`src/rtl/program_loader.sv`:
```
// Framed byte-stream loader: buffers a header-prefixed image of up to MEM_DEPTH bytes,
// then holds the CPU in reset and streams the whole zero-filled image through its load port.
module program_loader #(
    parameter int MEM_DEPTH  = 32,
    parameter int ADDR_W     = 5,
    parameter int RST_CYCLES = 2,
    parameter int TIMEOUT    = 1023
) (
    input  logic       clock,
    input  logic       reset,
    input  logic [7:0] in_data,
    input  logic       in_valid,
    output logic       in_ready,
    output logic       cpu_reset,
    output logic       cpu_load,
    output logic [7:0] cpu_data,
    output logic       busy,
    output logic       done,
    output logic       error
);

    localparam int IDLE_W = $clog2(TIMEOUT + 1);
    localparam int RST_W  = $clog2(RST_CYCLES + 1);
    localparam logic [IDLE_W-1:0] IDLE_LAST = IDLE_W'(TIMEOUT - 1);
    localparam logic [RST_W-1:0]  RST_LAST  = RST_W'(RST_CYCLES - 1);
    localparam logic [5:0]        MAX_N     = 6'(MEM_DEPTH);

    typedef enum logic [2:0] {
        ST_IDLE   = 3'd0,
        ST_RECV   = 3'd1,
        ST_CRST   = 3'd2,
        ST_STREAM = 3'd3,
        ST_DONE   = 3'd4
    } state_t;

    state_t             state_r;
    state_t             state_s;
    logic [7:0]         image_r [MEM_DEPTH];
    logic [5:0]         len_r;
    logic [5:0]         wptr_r;
    logic [5:0]         k_r;
    logic [RST_W-1:0]   rst_cnt_r;
    logic [IDLE_W-1:0]  idle_cnt_r;

    logic               xfer_s;
    logic               hdr_ok_s;
    logic               hdr_take_s;
    logic               byte_take_s;
    logic               timeout_s;
    logic               in_ready_s;
    logic               cpu_reset_s;
    logic               cpu_load_s;
    logic [7:0]         cpu_data_s;
    logic               busy_s;
    logic               done_s;
    logic               error_s;

    // The registered in_ready reflects the current state, so it gates the handshake directly.
    assign xfer_s      = in_valid & in_ready;
    assign hdr_ok_s    = (in_data[5:0] != 6'd0) && (in_data[5:0] <= MAX_N);
    assign hdr_take_s  = xfer_s && (state_r == ST_IDLE) && hdr_ok_s;
    assign byte_take_s = xfer_s && (state_r == ST_RECV);
    assign timeout_s   = (state_r == ST_RECV) && !xfer_s && (idle_cnt_r == IDLE_LAST);

    // State register.
    always_ff @(posedge clock) begin
        if (reset) begin
            state_r <= ST_IDLE;
        end else begin
            state_r <= state_s;
        end
    end

    // Next-state decode.
    always_comb begin
        state_s = state_r;
        case (state_r)
            ST_IDLE: begin
                if (hdr_take_s) begin
                    state_s = ST_RECV;
                end else begin
                    state_s = ST_IDLE;
                end
            end
            ST_RECV: begin
                if (byte_take_s && (wptr_r == (len_r - 6'd1))) begin
                    state_s = ST_CRST;
                end else if (timeout_s) begin
                    state_s = ST_IDLE;
                end else begin
                    state_s = ST_RECV;
                end
            end
            ST_CRST: begin
                if (rst_cnt_r == RST_LAST) begin
                    state_s = ST_STREAM;
                end else begin
                    state_s = ST_CRST;
                end
            end
            ST_STREAM: begin
                if (k_r == MAX_N) begin
                    state_s = ST_DONE;
                end else begin
                    state_s = ST_STREAM;
                end
            end
            ST_DONE: begin
                state_s = ST_IDLE;
            end
            default: begin
                state_s = ST_IDLE;
            end
        endcase
    end

    // Output values for the coming cycle, derived from the next state so outputs can be registered.
    always_comb begin
        in_ready_s  = 1'b0;
        cpu_reset_s = 1'b0;
        cpu_load_s  = 1'b0;
        cpu_data_s  = 8'h00;
        busy_s      = 1'b1;
        done_s      = 1'b0;
        error_s     = 1'b0;
        case (state_s)
            ST_IDLE: begin
                in_ready_s = 1'b1;
                busy_s     = 1'b0;
            end
            ST_RECV: begin
                in_ready_s = 1'b1;
            end
            ST_CRST: begin
                cpu_reset_s = 1'b1;
            end
            ST_STREAM: begin
                cpu_load_s = 1'b1;
                cpu_data_s = image_r[k_r[ADDR_W-1:0]];
            end
            ST_DONE: begin
                done_s = 1'b1;
            end
            default: begin
                busy_s = 1'b0;
            end
        endcase
        if (((state_r == ST_IDLE) && xfer_s && !hdr_ok_s) || timeout_s) begin
            error_s = 1'b1;
        end else begin
            error_s = 1'b0;
        end
    end

    // Registered outputs.
    always_ff @(posedge clock) begin
        if (reset) begin
            in_ready  <= 1'b1;
            cpu_reset <= 1'b0;
            cpu_load  <= 1'b0;
            cpu_data  <= 8'h00;
            busy      <= 1'b0;
            done      <= 1'b0;
            error     <= 1'b0;
        end else begin
            in_ready  <= in_ready_s;
            cpu_reset <= cpu_reset_s;
            cpu_load  <= cpu_load_s;
            cpu_data  <= cpu_data_s;
            busy      <= busy_s;
            done      <= done_s;
            error     <= error_s;
        end
    end

    // Frame length, write pointer, stream index and the reset/idle cycle counters.
    always_ff @(posedge clock) begin
        if (reset) begin
            len_r      <= 6'd0;
            wptr_r     <= 6'd0;
            k_r        <= 6'd0;
            rst_cnt_r  <= '0;
            idle_cnt_r <= '0;
        end else begin
            if (hdr_take_s) begin
                len_r  <= in_data[5:0];
                wptr_r <= 6'd0;
            end else if (byte_take_s) begin
                wptr_r <= wptr_r + 6'd1;
            end else begin
                wptr_r <= wptr_r;
            end
            // k runs ahead by one: the edge entering STREAM already presents byte 0.
            if (state_s == ST_STREAM) begin
                k_r <= k_r + 6'd1;
            end else begin
                k_r <= 6'd0;
            end
            if (state_r == ST_CRST) begin
                rst_cnt_r <= rst_cnt_r + RST_W'(1);
            end else begin
                rst_cnt_r <= '0;
            end
            if ((state_r == ST_RECV) && !xfer_s) begin
                idle_cnt_r <= idle_cnt_r + IDLE_W'(1);
            end else begin
                idle_cnt_r <= '0;
            end
        end
    end

    // Image buffer: cleared on an accepted header so unused addresses stream as zero (HLT).
    always_ff @(posedge clock) begin
        if (!reset && hdr_take_s) begin
            for (int i = 0; i < MEM_DEPTH; i++) begin
                image_r[i] <= 8'h00;
            end
        end else if (!reset && byte_take_s) begin
            image_r[wptr_r[ADDR_W-1:0]] <= in_data;
        end else begin
            image_r <= image_r;
        end
    end

endmodule

```
`config.mk`:
```
export PLATFORM = asap7
export DESIGN_NAME = program_loader
export DESIGN_NICKNAME = d
export VERILOG_FILES = /design/src/rtl/program_loader.sv
export SDC_FILE = /design/constraint.sdc
export NUM_CORES = 1
export LEC_CHECK = 0
export ABC_AREA = 1
export BUFFER_PORTS_ARGS = -buffer_cell BUFx2_ASAP7_75t_R
export CAP_MARGIN = 40
export CELL_PAD_IN_SITES_DETAIL_PLACEMENT = 1
export CELL_PAD_IN_SITES_GLOBAL_PLACEMENT = 1
export CORE_UTILIZATION = 51
export CORNER = BC
export DETAILED_ROUTE_END_ITERATION = 12
export PLACE_DENSITY = 0.86
export REMOVE_ABC_BUFFERS = 1
export SLEW_MARGIN = 20
export SYNTH_ARGS = -nofsm -noshare
export SYNTH_HDL_FRONTEND = slang
export SYNTH_SLANG_ARGS = --single-unit
export TNS_END_PERCENT = 20
```
`constraint.sdc`:
```
# times in ps, capacitances in fF
create_clock -name clock -period 270 [get_ports clock]
set_input_delay 13.5 -clock clock [delete_from_list [all_inputs] [get_ports clock]]
set_output_delay 13.5 -clock clock [all_outputs]
set_load 5 [all_outputs]
```
# Word level (Yosys, flattened, before mapping)
# Cells that the tools add are included.
dict set report totals {
  register_bits 303
  latch_bits 0
  mem_bits_rw 0
  romBits 0
  in_bits 11
  out_inout_bits 14
  wordCells 113
  n_memories 0
}
dict set report op_classes {
  add_sub_neg 5
  n_mul 0
  div 0
  magnitude_cmp 4
  eq_ne 11
  n_shift 0
  mux 18
  bitwise 6
  n_reduce_logical 24
}
# cell count
set op_table {}
lappend op_table {{256-bit bitwise mux} 1}
lappend op_table {{8-bit binary-select mux with 5-bit select} 1}
lappend op_table {{8-bit demux with 5-bit select} 1}
lappend op_table {{8-bit 2-to-1 mux} 3}
lappend op_table {{6-bit by 1-bit adder with 6-bit output (second input constant)} 2}
lappend op_table {{3-bit by 2-bit equality test with 1-bit output (second input constant)} 4}
lappend op_table {{6-bit >= comparator (second input constant)} 2}
lappend op_table {{5-bit NOT with 6-bit output} 2}
lappend op_table {{3-bit case mux with 4 select lines} 1}
lappend op_table {{1-bit logical AND} 11}
lappend op_table {{10-bit by 1-bit adder with 10-bit output (second input constant)} 1}
lappend op_table {{10-bit equality test (second input constant)} 1}
lappend op_table {{2-bit OR reduction} 5}
lappend op_table {{1-bit 2-to-1 mux} 9}
lappend op_table {{3-bit by 1-bit equality test with 1-bit output (second input constant)} 2}
lappend op_table {{6-bit equality test} 1}
lappend op_table {{6-bit equality test (second input constant)} 1}
lappend op_table {{6-bit <= comparator (second input constant)} 1}
lappend op_table {{3-bit logical NOT} 2}
lappend op_table {{6-bit by 1-bit less-than comparator with 1-bit output (second input constant)} 1}
lappend op_table {{6-bit nonzero test} 1}
lappend op_table {{6-bit by 1-bit subtractor with 6-bit output (second input constant)} 1}
lappend op_table {{4-bit OR reduction} 1}
lappend op_table {{3-bit equality test (second input constant)} 1}
lappend op_table {{other kinds (8)} 12}

# Depth between registers and ports, before layout
# Gate-level depths: netlist of the first run.
dict set report logic_depth {
  word_depth 10
  depth_mapped 12
  depth_no_buf 9
}

# Worst setup path before layout of the first run
# OpenSTA, ideal clock, no wires.
dict set report synth_path {
  path_kind {reg2reg}
  startpoint {register state_r[2]}
  endpoint {register image_r[21] (netlist bit)}
  setup_time_ps 15.0
  arrival_ps 212.8
  required_time_ps 255.0
  setup_slack_ps 42.2
  stages_incl_launch_ff 11
  path_buffers 1
  synth_period_minus_slack_ps 227.8
  cell_sequence {DFFHQNx1 > NAND2x2 > NOR2x2 > NAND2x2 > NOR2x2 > NAND2x2 > NOR2x2 > NAND2x2 > BUFx3 > AND2x2 > OA21x2}
}
dict set report synth_between {
  elab_chain_cells 4
  word_cells_on_any_way 7
  classes_between {1 x eq/ne; 6 x reduce/logical}
}
# element line_no
set synth_rtl {}
lappend synth_rtl {{start, declared} 36} ;# state_t state_r;
lappend synth_rtl {{start signal, assigned} 70} ;# state_r <= state_s;
lappend synth_rtl {{3-bit logical NOT} 61} ;# assign hdr_take_s = xfer_s && (state_r == ST_IDLE) && hdr_ok_s;
lappend synth_rtl {{1-bit logical AND (2 in series)} 61}
lappend synth_rtl {{1-bit logical AND} 214} ;# if (!reset && hdr_take_s) begin
lappend synth_rtl {{end signal, assigned by index} 219} ;# image_r[wptr_r[ADDR_W-1:0]] <= in_data;
lappend synth_rtl {{end signal, assigned} 221} ;# image_r <= image_r;
lappend synth_rtl {{end, declared} 38} ;# logic [7:0] image_r [MEM_DEPTH];
# Several ways; a longest one is shown, not always the timed one.
# A chain may end at the register's enable or synchronous reset.

# Worst setup path after layout of the first run
dict set report layout_path {
  startpoint {register state_r[2]}
  endpoint {register image_r[198] (netlist bit)}
}
# The elaborated chain is that of the path after synthesis.

==> summary.txt, run 1 <==
Die
  – Initial Util: 0.514
  – Io pins: 25
  – Die Wd: 24.5 microns
  – Core Footprint: 503 sq um
  – Total Die Area: 602 sq um
  – Std-Cell Rows: 83
  – Die height: 24.5 microns

Clock network
  – CTS buffer count: 17
  – Post-CTS Resized: 0
  – Clk Latency, worst-skew pair: 70 ps
  – Max H-tree Level: 1
  – Sink Count: 302
  – Post-CTS Hold Buffers: 11
  – Clock buffer depth: 3
  – CTS tree: done
  – Post-CTS Repair Setup Buffers: 0
  – Reg clk slew, reported paths: 14 ps
  – CTS root buffer: BUFx8

STA
  – Worst slew pin tran: 164 ps
  – RSZ-0062 raised after global routing: false
  – Highest clock rate: 3950 MHz
  – Final setup viols: 0
  – Worst slew margin: 0.487
  – Setup TNS: 0 ps
  – Hold_ws: 1.17 ps
  – Fin. max-slew vios: 0
  – Final Hold Fails: 0
  – Post-route minimum period: 253 ps
  – Final period utilization: 0.938
  – Final Skew: 8.07 ps

Drt
  – Drt first pass iters: 4
  – Antenna-violating nets left: 0
  – DRC: 0
  – Post-DR wirelength/cell: 2.63 microns
  – Initial DRC count: 246
  – Via density per instance: 7.73
  – Via count: 17000
  – Final WL: 5760 microns

Synthesis
  – Post-Syn Instances: 2034
  – Seq cells post-synth: 302
  – Post-synthesis sequential area ratio: 0.340
  – Cell Area, Synth: 259 sq um
  – Count of different cell masters after synthesis: 33
  – Syn_area_per_cell: 0.127 sq um
  – Synthesis Warnings: 1

Layout
  – Most frequent cells in the layout: INVx1, DFFHQNx1, NAND2x1, AOI21x1, NAND3x1
  – Design Area, Final: 266 sq um
  – P&R area growth vs syn: 2.58%
  – Ant diodes: 0
  – Multi-input gate area: 141 sq um
  – # nets final: 2027
  – Fraction of layout cells with a size suffix above 1: 0.170
  – Fill cell total of the finished layout: 3405
  – FF/Latch Area: 88.1 sq um
  – Commonest non-fill, non-tap cell in the layout: INVx1

Critical path
  – Startpoint types: flip-flop
  – Arrival @ worst endpoint: 308 ps
  – Critical Setup Path Class: reg2reg
  – Crit path max-delay cell type: NAND2x1
  – Req. time, crit path: 325 ps
  – Max incr delay on CP: 55 ps
  – Critical path peak fanout: 9
  – Crit-path cells: NAND2x2, NOR2x2, NAND2x2, NOR2x2, AND4x1, NAND2x1, NAND2x1, AOI21x1
  – Crit end category: flip-flop

Flow run
  – Max-Cap Viols: 0

Power
  – PD cells: 12100 mW/mm^2
  – VDD IR max: 0.00651 V
  – Lkg Pwr: 180 nW

Placement
  – Post-DP HPWL: 3830 microns
  – Placement-stage cell area: 258 sq um
  – Gp weighted congestion: 0.574
  – Number of port buffers: 24

Global route
  – Global-route wire length before repair: 8820 microns
  – GRT Total Usage: 0.114
  – Vias in the first global route: 16200
  – Largest net degree at the start of global routing: 65
  – Global-route congestion overflow total: 0

Hold path
  – Hold Path Class: in2reg

Outcome
  – Status: finished, final reports clean
==> synthesized netlist by cell type <==
cell type  instances  area (sq um)
AND2x2            84          7.35
AND3x1            51          4.46
AND3x4             1         0.204
AND4x1             7         0.714
AO21x1            35          3.06
AO22x1            60          7.87
AOI211x1           1         0.175
AOI21x1          219          25.5
AOI22x1           55          8.02
BUFx12f           20          5.25
BUFx2             95          6.93
BUFx3             29          2.54
BUFx4              2         0.204
BUFx4f             2         0.233
BUFx5              2         0.233
BUFx6f             6         0.875
DFFHQNx1         302          88.1
INVx1            317          13.9
INVx4              3         0.262
NAND2x1          291          25.5
NAND2x2           12          1.75
NAND3x1          199          31.9
NOR2x1           108          9.45
NOR2x2             3         0.437
NOR3x1             1         0.160
OA211x2            1         0.117
OA21x2            70          7.14
OAI21x1           38          4.43
OR2x2             10         0.875
OR3x1              1        0.0875
OR4x1              4         0.408
XNOR2x2            2         0.321
XOR2x2             3         0.481
==> final cells by class <==
cell class	instances	share of cell area
inverter	320	0.0533
tap	166	0.0182
timing repair buffer	119	0.0412
sequential	302	0.332
clock buffer	26	0.0242
multi-input combinational	1256	0.530
clock inverter	4	0.00148
==> registers in the layout, indices dropped and copies added (netlist names), 2 cells and up <==
name        cells
image_r       256
cpu_data        8
rst_cnt_r       2
wptr_r          6
k_r             6
state_r         3
idle_cnt_r     10
len_r           6
==> logic make-up (layout without fill, tap and decap cells) <==
logic type	after synthesis	after routing	share of synthesized area
and+or+nand+nor	772	772	0.322
buffers and inverters	476	469	0.117
AOI/OAI and AO/OA	479	479	0.218
DFF	302	302	0.340
xor gates and xnor gates	5	5	0.00310
==> power breakdown <==
part	internal [W]	switching (W)
sequential	0.00170	0.00000656
combinational	0.0000570	0.000164
clock	0.000664	0.000624
total	0.00242	0.000795
==> stage by stage <==
| stage | std cells | total power, W | util | worst slack (ps) |
|---|---|---|---|---|
| after floorplan | 1878 | 0.00190 | - | -156 |
| after global placement | 2152 | 0.00198 | 0.512 | 22.5 |
| after detailed placement | 2152 | 0.00198 | 0.512 | 19.6 |
| after CTS | 2193 | 0.00322 | 0.528 | 19.3 |
| after global routing | 2193 | 0.00327 | 0.528 | 9.55 |
| final | 2193 | 0.00322 | 0.528 | 16.8 |
==> final timing paths <==
kind / start / to / slack [ps] / depth (start not counted)
setup / recovery: state_r[2] / image_r[198] / 17 / 8
hold reg to reg: rst_cnt_r[0] / rst_cnt_r[0] / 39 / 1
setup reg to reg: state_r[2] / image_r[198] / 17 / 8
hold / removal: in_data[7] / image_r[31] / 1 / 3
==> worst max-delay path: cells and delay by family, from the launching register on <==
family | cells | cell delay [ps]
simple gates | 7 | 175
compound gates | 1 | 11
flops | 1 | 44
==> routing by layer <==
layer	vias up	global-route usage	routed length [microns]	part of all wire
M3	751	0.256	3060	0.53
M7	-	0	0	0
M4	73	0.0103	464	0.081
M2	9659	0.265	2160	0.37
M5	0	0.0154	87	0.015
M1	6470	-	-	-
M6	0	0	0	0
Note: power is estimated with default switching activity, not from simulation.
==> inputs of run 2 (changes only) <==
--- a/config.mk
+++ b/config.mk
@@ -6,7 +6,7 @@
 export NUM_CORES = 1
 export LEC_CHECK = 0
 export ABC_AREA = 1
-export BUFFER_PORTS_ARGS = -buffer_cell BUFx2_ASAP7_75t_R
+export BUFFER_PORTS_ARGS = -buffer_cell BUFx4_ASAP7_75t_R
 export CAP_MARGIN = 40
 export CELL_PAD_IN_SITES_DETAIL_PLACEMENT = 1
 export CELL_PAD_IN_SITES_GLOBAL_PLACEMENT = 1
==> summary.txt, run 2 (synthesized netlist as in run 1, its figures left out) <==
Layout
  – Biggest register: image_r
  – Fraction of layout cells with a size suffix above 1: 0.169
  – Most frequent cells in the layout: INVx1, DFFHQNx1, NAND2x1, AOI21x1, NAND3x1
  – FF/Latch Area: 88.1 sq um
  – Multi-input gate area: 141 sq um
  – P&R area growth vs syn: 2.90%
  – Commonest non-fill, non-tap cell in the layout: INVx1
  – Post-Layout Cell Count: 2190
  – # nets final: 2025
  – Ant diodes: 0
  – Largest regs: image_r (256), idle_cnt_r (10), cpu_data (8)
  – Fill cell total of the finished layout: 3396
  – Max FFs per register: 256

Outcome
  – Status: finished, final reports clean

Critical path
  – Req. time, crit path: 321 ps
  – Worst Path Buf+Inv: 0
  – Startpoint types: flip-flop
  – Crit-path cells: NAND2x2, NOR2x2, NAND2x2, NOR2x2, AND4x1, NAND2x1, NAND2x1, AOI21x1
  – Worst path top cell family by delay: simple AND/OR/NAND/NOR gates
  – Arrival @ worst endpoint: 307 ps
  – Max incr delay on CP: 56 ps
  – Critical path peak fanout: 9
  – Crit path max-delay cell type: NAND2x1
  – Critical Setup Path Class: reg2reg
  – Crit end category: flip-flop

STA
  – Setup TNS: 0 ps
  – Worst slew pin tran: 146 ps
  – PnR worst setup slack: 13.8 ps
  – Fin. max-slew vios: 0
  – Final Hold Fails: 0
  – RSZ-0062 raised after global routing: false
  – Hold_ws: 4.23 ps
  – Final period utilization: 0.949
  – Highest clock rate: 3900 MHz
  – Final Skew: 8.02 ps
  – Post-route minimum period: 256 ps
  – Final setup viols: 0
  – Worst slew margin: 0.545

Global route
  – GR Util M3: 0.257
  – Global-route congestion overflow total: 0
  – Largest net degree at the start of global routing: 65
  – Global-route wire length before repair: 8770 microns
  – GRT Total Usage: 0.113
  – Grt M4 use: 0.0107
  – Vias in the first global route: 16200
  – Busiest grt layer: M2
  – GRT M2 Usage: 0.259

Clock network
  – CTS tree: done
  – Max H-tree Level: 1
  – Post-CTS Repair Setup Buffers: 0
  – CTS root buffer: BUFx8
  – Post-CTS Resized: 0
  – Sink Count: 302
  – Clk Latency, worst-skew pair: 69 ps
  – Reg clk slew, reported paths: 17 ps
  – Post-CTS Hold Buffers: 12
  – CTS buffer count: 17
  – Clock buffer depth: 3

Drt
  – Antenna-violating nets left: 0
  – Post-DR wirelength/cell: 2.61 microns
  – Via density per instance: 7.68
  – Final WL: 5710 microns
  – Via count: 16800
  – Drt first pass iters: 4
  – Initial DRC count: 206
  – DRC: 0

Die
  – Io pins: 25
  – Std-Cell Rows: 83
  – Die Wd: 24.5 microns
  – Total Die Area: 602 sq um
  – Initial Util: 0.514
  – Die height: 24.5 microns
  – Core Footprint: 503 sq um

Power
  – Cell Int Power: 0.00242 W
  – Clk network pwr share: 0.398
  – Lkg Pwr: 181 nW
  – Part of the power in registers: 0.533
  – Power share of the combinational group: 0.069
  – PD cells: 12000 mW/mm^2
  – Psw: 0.000784 W
  – VDD IR max: 0.00595 V
  – Tot Pwr: 0.00321 W
  – Switching part of the total: 0.245

Placement
  – Number of port buffers: 24
  – Worst slack, placed: 21.3 ps
  – Cells after DPL: 2149
  – Gp weighted congestion: 0.574
  – Post-DP HPWL: 3760 microns

Hold path
  – Hold Path Class: in2reg

Flow run
  – Max-Cap Viols: 0
-- run 2: changes by cell type in the layout (fill, tap and decap cells not counted), sizes merged --
cell  delta
BUF      -2
INV      -1
-- run 2: final timing paths --
check,startpoint,endpoint,slack [ps],depth (start not counted)
worst min-delay path,in_data[4],len_r[5],4,5
worst max-delay path,state_r[2],image_r[87],14,8
worst max register to register,state_r[2],image_r[87],14,8
worst min register to register,rst_cnt_r[0],rst_cnt_r[0],40,1
-- run 2: stage by stage --
step	cell area, sq um	utilization
floorplan	243	-
global placement	259	0.514
detailed placement	259	0.514
CTS	266	0.529
global route	266	0.529
finish	266	0.529
-- run 2: layout make-up --
| cell class | instances | area share |
|---|---|---|
| Tap cell | 166 | 0.0182 |
| Clock inverter | 3 | 0.00109 |
| Clock buffer | 26 | 0.0241 |
| Sequential cell | 302 | 0.331 |
| Timing Repair Buffer | 117 | 0.0446 |
| Inverter | 320 | 0.0531 |
| Multi-Input combinational cell | 1256 | 0.528 |
-- run 2: worst min-delay path, cell delays in order --
cell and delay (ps):
BUFx4 16, OR4x1 17, INVx1 9, AND3x1 11
OA21x2 16
-- run 2: power by group through the flow --
stage	combinational (W)	sequential, W	clock, W
after floorplan	0.000130	0.00177	0
after global routing	0.000229	0.00171	0.00133
after CTS	0.000221	0.00171	0.00128
after global placement	0.000215	0.00177	0
after detailed placement	0.000216	0.00177	0
final	0.000221	0.00171	0.00128
-- run 2: per-layer routing --
metal | share of wire | vias to the layer above | routed length, microns
M1 | - | 6465 | -
M2 | 0.37 | 9588 | 2120
M3 | 0.54 | 703 | 3050
M4 | 0.078 | 56 | 443
M5 | 0.015 | 0 | 88
M6 | 0 | 0 | 0
M7 | 0 | - | 0
==> inputs of run 3 (changes only) <==
--- a/config.mk
+++ b/config.mk
@@ -13,6 +13,7 @@
 export CORE_UTILIZATION = 51
 export CORNER = BC
 export DETAILED_ROUTE_END_ITERATION = 12
+export MAX_ROUTING_LAYER = M5
 export PLACE_DENSITY = 0.86
 export REMOVE_ABC_BUFFERS = 1
 export SLEW_MARGIN = 20
==> summary.txt, run 3 (synthesized netlist as in run 1, its figures left out) <==
Critical path
  – Startpoint types: flip-flop
  – Arrival @ worst endpoint: 309 ps
  – Crit path max-delay cell type: AND4x1
  – Max incr delay on CP: 48 ps
  – Crit-path cells: NAND2x2, NOR2x2, NAND2x2, NOR2x2, AND4x1, BUFx3, NAND3x1, AOI21x1
  – Crit end category: flip-flop
  – Worst reg2reg path depth: 8
  – Critical Setup Path Class: reg2reg
  – Critical path peak fanout: 22
  – Req. time, crit path: 323 ps

Layout
  – Ant diodes: 0
  – Max FFs per register: 256
  – Most frequent cells in the layout: INVx1, DFFHQNx1, NAND2x1, AOI21x1, NAND3x1
  – Commonest non-fill, non-tap cell in the layout: INVx1
  – Fin util: 0.531
  – Largest regs: image_r (256), idle_cnt_r (10), cpu_data (8)
  – P&R area growth vs syn: 3.22%
  – Fill cell total of the finished layout: 3365
  – Biggest register: image_r
  – # nets final: 2025
  – Fraction of layout cells with a size suffix above 1: 0.170

Clock network
  – Post-CTS Hold Buffers: 10
  – Clk Latency, worst-skew pair: 70 ps
  – Reg clk slew, reported paths: 14 ps
  – CTS buffer count: 18
  – CTS root buffer: BUFx8
  – Post-CTS Resized: 0
  – Clock buffer depth: 3
  – CTS tree: done
  – Max H-tree Level: 1
  – Post-CTS Repair Setup Buffers: 0
  – Sink Count: 302

Die
  – Core Footprint: 503 sq um
  – Die Wd: 24.5 microns
  – Std-Cell Rows: 83
  – Die height: 24.5 microns
  – Initial Util: 0.514
  – Io pins: 25
  – Total Die Area: 602 sq um

Global route
  – Vias in the first global route: 16300
  – Global-route wire length before repair: 8830 microns
  – Global-route congestion overflow total: 0
  – GRT Total Usage: 0.148
  – Largest net degree at the start of global routing: 65

Drt
  – DRC: 0
  – Via density per instance: 7.67
  – Final WL: 5710 microns
  – Drt first pass iters: 4
  – Initial DRC count: 269
  – Antenna-violating nets left: 0
  – Via count: 16800
  – Post-DR wirelength/cell: 2.60 microns

Hold path
  – Worst hold path cell count: 3
  – Hold Path Class: in2reg

STA
  – Worst slew pin tran: 136 ps
  – Final Hold Fails: 0
  – Setup TNS: 0 ps
  – Final period utilization: 0.950
  – RSZ-0062 raised after global routing: false
  – Final Skew: 8.09 ps
  – Final setup viols: 0
  – Fin. max-slew vios: 0
  – Worst slew margin: 0.575
  – Post-route minimum period: 256 ps
  – Highest clock rate: 3900 MHz

Power
  – PD cells: 12600 mW/mm^2
  – VDD IR max: 0.00711 V
  – Lkg Pwr: 182 nW

Outcome
  – Status: finished, final reports clean

Flow run
  – Max-Cap Viols: 0

Placement
  – Number of port buffers: 24
  – Gp weighted congestion: 0.626
  – Post-DP HPWL: 3760 microns
[run 3: final cells by class]
type                            instances  area (sq um)  area share
Timing Repair Buffer                  116          11.3      0.0425
Multi-Input combinational cell       1256           141       0.527
Clock inverter                          2         0.423     0.00158
Inverter                              320          14.1      0.0529
Tap cell                              166          4.84      0.0181
Sequential cell                       302          88.1       0.330
Clock buffer                           30          7.64      0.0286
[run 3: metal layers]
layer,global-route usage,wire length (microns),vias to the layer above
M6,-,0,0
M1,-,-,6467
M7,-,0,-
M3,0.252,3010,738
M5,0.0171,106,0
M2,0.264,2130,9532
M4,0.0117,455,72
[run 3: power breakdown]
group | switching (W) | internal [W] | total, W | leakage (nW)
sequential | 0.00000668 | 0.00170 | 0.00171 | 49.8
combinational | 0.000161 | 0.0000558 | 0.000217 | 125
clock | 0.000636 | 0.000792 | 0.00143 | 7.70
[run 3: worst max-delay path: cells and delay by family, from the launching register on]
family / cells / cell delay, ps
and+or+nand+nor: 6 / 119
DFF: 1 / 47
AOI/OAI and AO/OA: 1 / 10
buffers and inverters: 1 / 47
[run 3: final timing paths]
kind	startpoint	endpoint	slack (ps)
min reg2reg	rst_cnt_r[0]	rst_cnt_r[0]	38
max reg2reg	state_r[2]	image_r[139]	14
max	state_r[2]	image_r[139]	14
min	in_data[7]	image_r[31]	0.6
[run 3: per-stage QoR]
step / hold WS (ps) / total power (W) / cell area [sq um] / instances / worst slack (ps)
2_1_floorplan: 8.23 / 0.00190 / 243 / 1878 / -156
3_3_place_gp: 35.9 / 0.00198 / 258 / 2150 / 25.9
3_5_place_dp: 36.0 / 0.00198 / 258 / 2150 / 21.4
4_1_cts: 0.669 / 0.00336 / 267 / 2192 / 19.6
5_1_grt: 0.00745 / 0.00341 / 267 / 2192 / 5.56
6_report: 0.568 / 0.00335 / 267 / 2192 / 13.6
